**src/rtl/rr_prio_enc.sv**
```systemverilog
// ============================================================================
// Module   : rr_prio_enc
// Brief    : Registered N-line priority encoder with valid/ack handshake.
//            Define RR_PRIO_ENC_ROUND_ROBIN_EN for round-robin arbitration;
//            otherwise the highest set request index wins.
// Revision : 1.0 - initial release
// ============================================================================
`default_nettype none

module rr_prio_enc #(
  parameter int N = 4,
  parameter int W = 2
) (
  input  logic         clk,
  input  logic         rst,
  input  logic [N-1:0] req,
  input  logic         ack,
  output logic         valid,
  output logic [W-1:0] idx,
  output logic [N-1:0] grant
);

  localparam logic [0:0] S_IDLE  = 1'b0;
  localparam logic [0:0] S_GRANT = 1'b1;

  logic [0:0]   state;
  logic         any_req;
  logic [W-1:0] win;
  logic [N-1:0] win_oh;

  assign any_req = |req;
  assign valid   = (state == S_GRANT);

`ifdef RR_PRIO_ENC_ROUND_ROBIN_EN
  logic [W-1:0]   ptr;
  logic [W-1:0]   idx_inc;
  logic [W-1:0]   base;
  logic [2*N-1:0] req2;
  logic [N-1:0]   rot;
  logic [W:0]     sum;
  logic           found;

  // Wrap explicitly so non-power-of-two N never yields an index >= N.
  assign idx_inc = (idx == W'(N - 1)) ? '0 : idx + W'(1);
  // A back-to-back grant must already see the pointer advanced past idx.
  assign base    = (state == S_GRANT) ? idx_inc : ptr;
  assign req2    = {req, req};

  always_comb begin
    rot   = N'(req2 >> base);
    win   = '0;
    sum   = '0;
    found = 1'b0;
    for (int k = 0; k < N; k++) begin
      if (!found && rot[k]) begin
        found = 1'b1;
        sum   = {1'b0, base} + (W+1)'(k);
        if (sum >= (W+1)'(N)) begin
          sum = sum - (W+1)'(N);
        end
        win = sum[W-1:0];
      end
    end
  end
`else
  always_comb begin
    win = '0;
    for (int i = 0; i < N; i++) begin
      if (req[i]) begin
        win = W'(i);
      end
    end
  end
`endif

  always_comb begin
    win_oh = '0;
    for (int i = 0; i < N; i++) begin
      win_oh[i] = (win == W'(i));
    end
  end

  always_ff @(posedge clk) begin
    if (rst) begin
      state <= S_IDLE;
      idx   <= '0;
      grant <= '0;
`ifdef RR_PRIO_ENC_ROUND_ROBIN_EN
      ptr   <= '0;
`endif
    end else begin
      case (state)
        S_IDLE: begin
          if (any_req) begin
            state <= S_GRANT;
            idx   <= win;
            grant <= win_oh;
          end
        end
        S_GRANT: begin
          if (ack) begin
`ifdef RR_PRIO_ENC_ROUND_ROBIN_EN
            ptr <= idx_inc;
`endif
            if (any_req) begin
              idx   <= win;
              grant <= win_oh;
            end else begin
              state <= S_IDLE;
              grant <= '0;
            end
          end
        end
        default: begin
          state <= S_IDLE;
          grant <= '0;
        end
      endcase
    end
  end

endmodule

`default_nettype wire

```
**config.mk**
```make
export PLATFORM = asap7
export DESIGN_NAME = rr_prio_enc
export DESIGN_NICKNAME = d
export VERILOG_FILES = /design/src/rtl/rr_prio_enc.sv
export SDC_FILE = /design/constraint.sdc
export NUM_CORES = 1
export LEC_CHECK = 0
export ABC_AREA = 0
export BUFFER_PORTS_ARGS = -buffer_cell BUFx4_ASAP7_75t_R
export CORE_AREA = 0.8 0.8 4.9 5.1
export CORNER = WC
export DETAILED_ROUTE_END_ITERATION = 8
export DIE_AREA = 0 0 5.7 5.9
export GPL_ROUTABILITY_DRIVEN = 0
export REMOVE_ABC_BUFFERS = 1
export SKIP_LAST_GASP = 1
export SYNTH_ARGS = -nofsm -noshare
export SYNTH_HDL_FRONTEND = slang
export SYNTH_SLANG_ARGS = --single-unit
```
**constraint.sdc**
```tcl
# times in ps, capacitances in fF
create_clock -name clk -period 470 [get_ports clk]
set_clock_uncertainty 20 [all_clocks]
set_input_delay 70.5 -clock clk [delete_from_list [all_inputs] [get_ports clk]]
set_output_delay 70.5 -clock clk [all_outputs]
set_load 5 [all_outputs]
```
==> results.cfg, run 1 <==
[cells_and_area]
post_route_cells_drive_above_1_share_pct = 42.6
fill_cells = 102
synthToLayoutAreaGrowth_pct = 35.6
final_net_count = 69
fin_util_pct = 49.4
cell_area_after_layout_um2 = 8.11
insertedDiodeCount = 0

[run]
maxCapViolations = 0

[pwr]
peakVddDrop_mv = 0.932
share_comb_of_total_power_pct = 23.4
p_int_uw = 25.3
cell_leakage_power_uw = 0.0932
sw_frac_of_total_pct = 29.0
power.density_nw_per_um2 = 4410
finalPower_uw = 35.8
clock_power_share_pct = 33.9
seq_power_share_pct = 42.7
net-switching-power_uw = 10.4

[worst_hold_path]
worst_hold_path.num_cells = 2
min-delay-path-class = in2reg
hp-start = rst
hold-path-endpoint = valid

[outcome]
status = finished clean

[clock_tree]
cts_setup_buffers = 0
tritoncts = done
numCtsBuffers = 3
clkSinkCount = 7
insertion_delay_ps = 55
htree_levels = 1
ctsHoldBuffers = 0
clk_path_buf_depth = 2
cts-root-buf = BUFx2
cts.repair.resized = 0
clkSlewWorstSetupHoldPaths_ps = 25

[routing]
totalWireLength_um = 101
drcViolationCount = 0
drtAntennaViolNets = 0
wire_per_inst_um = 1.11
first_iter_violations = 0
drt_first_pass_iters = 1
avgViaCountPerCell = 4.93
route.vias.total = 449

[global_routing]
grt_pass1_vias = 429
grt_util_all_layers_pct = 4.64
grt-ovfl-total = 0
grt_max_degree = 12
grt_pass1_wl_um = 189

[sta]
final-hold-violation-count = 0
timing.slew.headroom_pct = 76.5
max_slew.worst_pin.slew_ps = 75.3
tns_ps = 0
rsz_0062_raised_after_global_routing = no
timing.fmax_ghz = 2.85
final_period_minus_worst_setup_slack_ps = 351
min_period_over_period_pct = 74.6
setup_viol = 0
report.final.slew_viol_count = 0

[worst_setup_path]
data_arrival_time_of_the_worst_path_ps = 260
worst-r2r-cell-count = 3
critical_path_required_ps = 380
worst_path_largest_cell_delay_ps = 97
r2r-end = grant[3]
critPathCaptureType = primary output
worstReg2RegStart = valid
ordered_cell_list_for_the_critical_path = INVx1 > BUFx4
cp_startpoint_kind = register
crit_path_max_fo = 5
crit_slowest_cell = DFFHQNx1
rrSetupSlack_ps = 168
setup.worst_path.class = reg2out

[floorplanning]
initial_utilization_pct = 36.4
num_rows = 15
die_w_um = 5.70
io-pin-count = 14
die_h_um = 5.90
core_area_um2 = 16.4
fp.dieArea_um2 = 33.6

[synthesis]
sequential_cell_area_fraction_in_the_yosys_report_pct = 34.1
synth_register_bits = 7
yosysWarningCount = 1
postSynthCellCount = 48
yosys.cell_types.count = 23
syn_area_per_cell_um2 = 0.125
post_synth_instance_area_um2 = 5.98

[placement]
port_buffers = 13
dp_hpwl_um = 78.5
detailed_place.area_um2 = 7.81
-- worst max-delay path, delay by kind of cell, from the launching register on --
family                 cells  cell delay [ps]
buffers and inverters      2              107
flip-flops                 1               97
-- placed cells by master (no fill, tap or decap), types with 2 or more instances in the layout --
| cell | instances |
|---|---|
| BUFx2 | 4 |
| DFFHQNx1 | 7 |
| INVx1 | 11 |
| AND3x1 | 2 |
| BUFx4 | 13 |
| AOI21x1 | 2 |
| OR2x2 | 2 |
| OA211x2 | 2 |
| OAI21x1 | 2 |
| AO21x1 | 2 |
| NOR2x1 | 2 |
-- per-stage QoR --
step	instances	worst slack, ps	hold slack, ps
global route	91	104	20.5
finish	91	119	22.8
detailed placement	87	139	65.5
floorplan	44	182	41.8
CTS	91	116	22.6
global placement	87	141	66.6
-- state kept, by name, summed over array words and instances, names as in the netlist --
signal	flops
idx	2
grant	4
valid	1
-- how the worst max path moves through the flow --
stage | start | to | slack, ps | depth (start not counted)
detailed placement | req[1] | grant[2] | 139 | 4
finish | valid | valid | 119 | 2
floorplan | valid | grant[3] | 182 | 3
global placement | req[1] | grant[2] | 141 | 4
global route | valid | valid | 104 | 2
CTS | valid | valid | 116 | 2
-- power by group through the flow --
stage                     Clock, µW  Sequential [µW]  Combinational [µW]
after floorplan                   0             15.6                4.98
after global placement            0             15.7                8.45
after detailed placement          0             15.7                8.44
after CTS                      12.3             15.3                8.47
after global routing           13.2             15.3                8.85
final                          12.1             15.3                8.38
-- cells by family (layout without fill, tap and decap cells) --
logic type	Yosys count	after routing	share of synthesized area, %
AOI/OAI and AO/OA	14	14	30.7
buffers and inverters	15	28	14.1
DFF	7	7	34.1
and+or+nand+nor	12	12	21.0
-- Yosys cell counts (all sizes together) --
master,instances,area [µm²]
INV,11,0.481
DFFHQN,7,2.04
BUF,4,0.365
OR2,3,0.292
AND3,2,0.175
AO21,2,0.175
AOI21,2,0.233
NOR2,2,0.175
OA211,2,0.233
OAI21,2,0.233
AO32,1,0.117
AOI211,1,0.175
AOI221,1,0.204
NAND2,1,0.0875
NAND3,1,0.160
NOR3,1,0.160
OA21,1,0.102
OA22,1,0.146
OA31,1,0.219
OR3,1,0.0875
OR4,1,0.117
-- per-layer routing --
metal	track usage (%)	wire [µm]	up-vias
M5	3.68	7	0
M6	0	0	0
M4	2.71	8	12
M7	0	0	-
M1	-	-	184
M2	9.71	43	226
M3	7.10	41	27
-- cell type report --
class | instances | area, µm² | area share [%]
timing repair buffer | 13 | 1.33 | 16.4
inverter | 11 | 0.481 | 5.94
multi-input combinational | 26 | 3.09 | 38.1
sequential | 7 | 2.04 | 25.2
tap | 30 | 0.875 | 10.8
clock buffer | 4 | 0.292 | 3.60
Note: power is estimated with default switching activity, not from simulation.
==> run 2, diff against run 1 <==
clock period = 290 ps   (was 470 ps; I/O delays follow)
==> run 2 against run 1 <==
Global-route usage is 0.22 points higher. Hold slack worse by 2.2 ps. Worst setup slack worse by 110 ps. Wire length is 9.9% higher. Register-to-register slack worse by 150 ps. Sequential share of layout area is 2.5 points lower. Utilization is 5.5 points higher. Flip-flop and latch count stayed put. Total power is 67% higher. Count of clock-buffer cells in the layout stayed put. Via count is 9.6% higher. Cell count is 12% higher. Critical path type unchanged. Critical endpoint unchanged. Largest cell class unchanged.
==> results.cfg, run 2 (same netlist as run 1, synthesis figures left out) <==
[clock_tree]
clkSlewWorstSetupHoldPaths_ps = 23
cts-root-buf = BUFx2
clk_path_buf_depth = 2
clkSinkCount = 7
htree_levels = 1
insertion_delay_ps = 55
numCtsBuffers = 3
tritoncts = done

[worst_setup_path]
critical_path_required_ps = 227
critPathCaptureType = primary output
setup.worst_path.class = reg2out
ordered_cell_list_for_the_critical_path = BUFx3 > INVx4 > BUFx6f
cp_startpoint_kind = register
data_arrival_time_of_the_worst_path_ps = 216
worst_path_largest_cell_delay_ps = 80
crit_path_max_fo = 4
crit_slowest_cell = DFFHQNx1

[global_routing]
grt_max_degree = 10
grt_pass1_vias = 481
grt-ovfl-total = 0
grt_pass1_wl_um = 195
grt_util_all_layers_pct = 4.86

[sta]
timing.slew.headroom_pct = 83.8
rsz_0062_raised_after_global_routing = yes
final-hold-violation-count = 0
min_period_over_period_pct = 96.3
timing.fmax_ghz = 3.58
setup_slack_ps = 10.6
max_slew.worst_pin.slew_ps = 51.9
setup_viol = 0
final_period_minus_worst_setup_slack_ps = 279
report.final.slew_viol_count = 0

[cells_and_area]
regMostFlops = grant
area_used_by_multi_input_combinational_logic_um2 = 3.09
ff_latch_area_um2 = 2.04
final_net_count = 80
synthToLayoutAreaGrowth_pct = 50.7
non_filler_cells_final = 102
insertedDiodeCount = 0
largest_register_ffs = 4
most-common-layout-cells = 14 x BUFx2, 12 x BUFx4, 10 x INVx1
fill_cells = 95
post_route_cells_drive_above_1_share_pct = 52.8
mostFrequentLayoutCell = BUFx2

[floorplanning]
core_area_um2 = 16.4
num_rows = 15
die_w_um = 5.70
die_h_um = 5.90
io-pin-count = 14
fp.dieArea_um2 = 33.6
initial_utilization_pct = 36.4

[routing]
drt_first_pass_iters = 1
first_iter_violations = 0
route.vias.total = 492
m3WireLength_um = 52
drcViolationCount = 0
wire_per_inst_um = 1.09
avgViaCountPerCell = 4.82
wirelength_m2_um = 40
m4_wirelength_um = 11
drtAntennaViolNets = 0
totalWireLength_um = 111

[placement]
dp_hpwl_um = 86.1
dp_worst_setup_slack_ps = -2.49
port_buffers = 13
dp_cells = 93

[pwr]
cell_leakage_power_uw = 0.108
power.density_nw_per_um2 = 6630
peakVddDrop_mv = 1.67

[outcome]
status = finished clean

[worst_hold_path]
min-delay-path-class = in2reg

[run]
maxCapViolations = 0
## run 2: cell count changes in the layout (fill, tap and decap cells not counted), sizes merged
| cell | change |
|---|---|
| BUF | +11 |
## run 2: per-stage QoR
stage | util [%] | power [µW] | TNS, ps | cell area, µm² | hold WS, ps
5_1_grt | 54.9 | 62.7 | -4.64 | 9.01 | 17.7
6_report | 54.9 | 59.7 | 0 | 9.01 | 20.5
3_3_place_gp | 50.3 | 40.1 | -1.87 | 8.25 | 59.9
3_5_place_dp | 50.3 | 40.1 | -4.66 | 8.25 | 59.5
2_1_floorplan | - | 33.4 | 0 | 5.61 | 14.8
4_1_cts | 53.5 | 60.0 | 0 | 8.78 | 19.2
## run 2: final timing paths
path / from / to / slack, ps / cells after the start
max: valid / valid / 11 / 3
min: rst / grant[1] / 21 / 3
max reg2reg: valid / grant[2] / 18 / 4
min reg2reg: grant[3] / grant[3] / 68 / 1
## run 2: power breakdown
group | internal [µW] | leakage [µW] | total, µW | switching, µW
sequential | 23.9 | 0.0196 | 24.6 | 0.703
clock | 10.8 | 0.00377 | 19.1 | 8.30
combinational | 7.99 | 0.0846 | 16.0 | 7.97
## run 2: worst max-delay path, delay by kind of cell (launching register included)
family	cells	cell delay (ps)
buffers and inverters	3	80
DFF	1	80
## run 2: area by class of cell
type / instances / area share (%)
clock buffer: 4 / 3.24
inverter: 11 / 5.83
multi-input combinational: 26 / 34.3
sequential: 7 / 22.7
tap: 30 / 9.71
timing repair buffer: 24 / 24.3
## run 2: layer usage
layer	GRT usage, %	share of wire [%]	up-vias
M1	-	-	206
M2	8.75	36	250
M3	8.68	47	25
M4	4.06	9.9	11
M5	2.63	5.4	0
M6	0	0	0
M7	0	0	-
## run 2: repair_timing
| action | in CTS | in global routing |
|---|---|---|
| endpoints found under the hold margin | 3 | 0 |
| setup buffers | 1 | 3 |
| hold buffers | 1 | 0 |
| gates resized for setup | 5 | 1 |
| endpoints found under the setup margin | 1 | 2 |
==> run 3, diff against run 2 <==
clock period = 262 ps   (was 290 ps; I/O delays follow)
==> run 3 against run 2 <==
The run now ends with negative setup slack unresolved. Register-to-register slack got worse by 25 ps. Flip-flop and latch count did not move. Total power rose by 16%. Die area did not move. Combinational power rose by 30%. Worst setup slack got worse by 22 ps. Via count rose by 7.3%. Critical endpoint unchanged. Global-route usage barely moved.
==> results.cfg, run 3 (same netlist as run 1, synthesis figures left out) <==
[pwr]
seq_power_share_pct = 39.1
net-switching-power_uw = 19.8
cell_leakage_power_uw = 0.129
peakVddDrop_mv = 2.31
power.density_nw_per_um2 = 6930
p_int_uw = 49.4
share_comb_of_total_power_pct = 30.0
clock_power_share_pct = 30.9
sw_frac_of_total_pct = 28.6

[sta]
min_period_over_period_pct = 104
rsz_0062_raised_after_global_routing = yes
tns_ps = -22.2
timing.fmax_ghz = 3.66
hold_slack_ps = 16.4
timing.slew.headroom_pct = 83.5
max_slew.worst_pin.slew_ps = 52.7
final_period_minus_worst_setup_slack_ps = 273
setup_slack_ps = -11.4
setup_viol = 3
final-hold-violation-count = 0
report.final.slew_viol_count = 0

[cells_and_area]
synthToLayoutAreaGrowth_pct = 67.3
most-common-layout-cells = 21 x BUFx2, 9 x INVx1, 7 x DFFHQNx1
insertedDiodeCount = 0
post_route_cells_drive_above_1_share_pct = 59.8
final_net_count = 90
regMostFlops = grant
fin_util_pct = 61.0
fill_cells = 103
mostFrequentLayoutCell = BUFx2
largest_register_ffs = 4

[clock_tree]
htree_levels = 1
clkSinkCount = 7
clk_path_buf_depth = 2
tritoncts = done
numCtsBuffers = 3
insertion_delay_ps = 54
cts-root-buf = BUFx2
clkSlewWorstSetupHoldPaths_ps = 23

[worst_setup_path]
path_buf_inv = 3
worstReg2RegStart = valid
crit_slowest_cell = DFFHQNx1
path_depth = 3
crit_path_end = valid
crit_path_max_fo = 2
critPathCaptureType = primary output
setup.worst_path.class = reg2out
critical-path-top-delay-family = flip-flops
worst-r2r-cell-count = 4
timing.critical_path.from = valid
r2r-end = grant[2]
data_arrival_time_of_the_worst_path_ps = 214
ordered_cell_list_for_the_critical_path = BUFx3 > INVx4 > BUFx6f
critical_path_required_ps = 203
worst_path_largest_cell_delay_ps = 80
rrSetupSlack_ps = -7
cp_startpoint_kind = register

[outcome]
failed_checks = negative setup slack
status = finished, violations left

[routing]
topRoutingLayerUsed = M5
m3WireLength_um = 57
totalWireLength_um = 118
drcViolationCount = 0
drt_first_pass_iters = 2
m4_wirelength_um = 9
wire_per_inst_um = 1.05
drtAntennaViolNets = 0
first_iter_violations = 16
wirelength_m2_um = 47
route.vias.total = 528
avgViaCountPerCell = 4.71

[worst_hold_path]
min-delay-path-class = in2reg

[floorplanning]
die_w_um = 5.70
num_rows = 15
fp.dieArea_um2 = 33.6
die_h_um = 5.90
initial_utilization_pct = 36.4
io-pin-count = 14
core_area_um2 = 16.4

[placement]
dp_hpwl_um = 87
port_buffers = 13

[global_routing]
grt_util_all_layers_pct = 4.84
grt-ovfl-total = 0
grt_pass1_wl_um = 202
grt_max_degree = 10
grt_pass1_vias = 520

[run]
maxCapViolations = 0
[run 3: cell count changes in the layout (fill, tap and decap cells not counted), sizes merged]
cell	delta
BUF	+10
[run 3: worst reg2reg max path: stages, from the launching register on]
cell and delay [ps]:
DFFHQNx1 80, OR2x2 58, BUFx2 49, NAND3x1 29, AOI221x1 27
[run 3: cell type report]
| class | instances | area, µm² | share of cell area, % |
|---|---|---|---|
| well taps | 30 | 0.875 | 8.75 |
| flip-flops and latches | 7 | 2.04 | 20.4 |
| multi-input cells | 26 | 3.09 | 30.9 |
| clock buffers | 4 | 0.292 | 2.92 |
| inverters | 11 | 0.539 | 5.39 |
| repair buffers | 34 | 3.16 | 31.6 |
[run 3: per-stage QoR]
step	total power [µW]	cell area (µm²)	std cells	setup slack (ps)
after floorplan	37.0	5.61	44	-26.5
after global placement	44.8	8.40	95	-25.5
after detailed placement	44.7	8.40	95	-26.8
after CTS	68.1	9.45	107	-11.1
after global routing	72.3	10.0	112	-21.1
final	69.3	10.0	112	-11.4
[run 3: timing repair]
| action | in CTS | in global routing |
|---|---|---|
| gates resized for setup | 9 | 9 |
| setup endpoints to repair | 8 | 11 |
| endpoints found under the hold margin | 4 | 0 |
| pin swaps | 1 | 3 |
| setup buffers | 7 | 5 |
| hold buffers | 1 | 0 |
[run 3: power by group through the flow]
stage / logic, µW / registers [µW] / clock network [µW]
after floorplan: 8.90 / 28.1 / 0
after global placement: 16.8 / 28.0 / 0
after detailed placement: 16.8 / 28.0 / 0
after CTS: 19.2 / 27.1 / 21.8
after global routing: 21.8 / 27.1 / 23.3
final: 20.8 / 27.1 / 21.4
[run 3: layer usage]
| layer | vias to the layer above | global-route usage, % |
|---|---|---|
| M7 | - | 0 |
| M6 | 0 | 0 |
| M5 | 0 | 1.18 |
| M4 | 10 | 3.57 |
| M3 | 21 | 9.96 |
| M2 | 271 | 8.88 |
| M1 | 226 | - |
[run 3: worst min path at each step]
stage          startpoint  endpoint  slack (ps)  cells past startpoint
2_1_floorplan         rst  grant[1]          11                      1
3_3_place_gp          rst  grant[1]          55                      2
3_5_place_dp          rst  grant[1]          55                      2
4_1_cts               rst  grant[1]          16                      3
5_1_grt               rst  grant[1]          16                      3
6_report              rst  grant[1]          16                      3
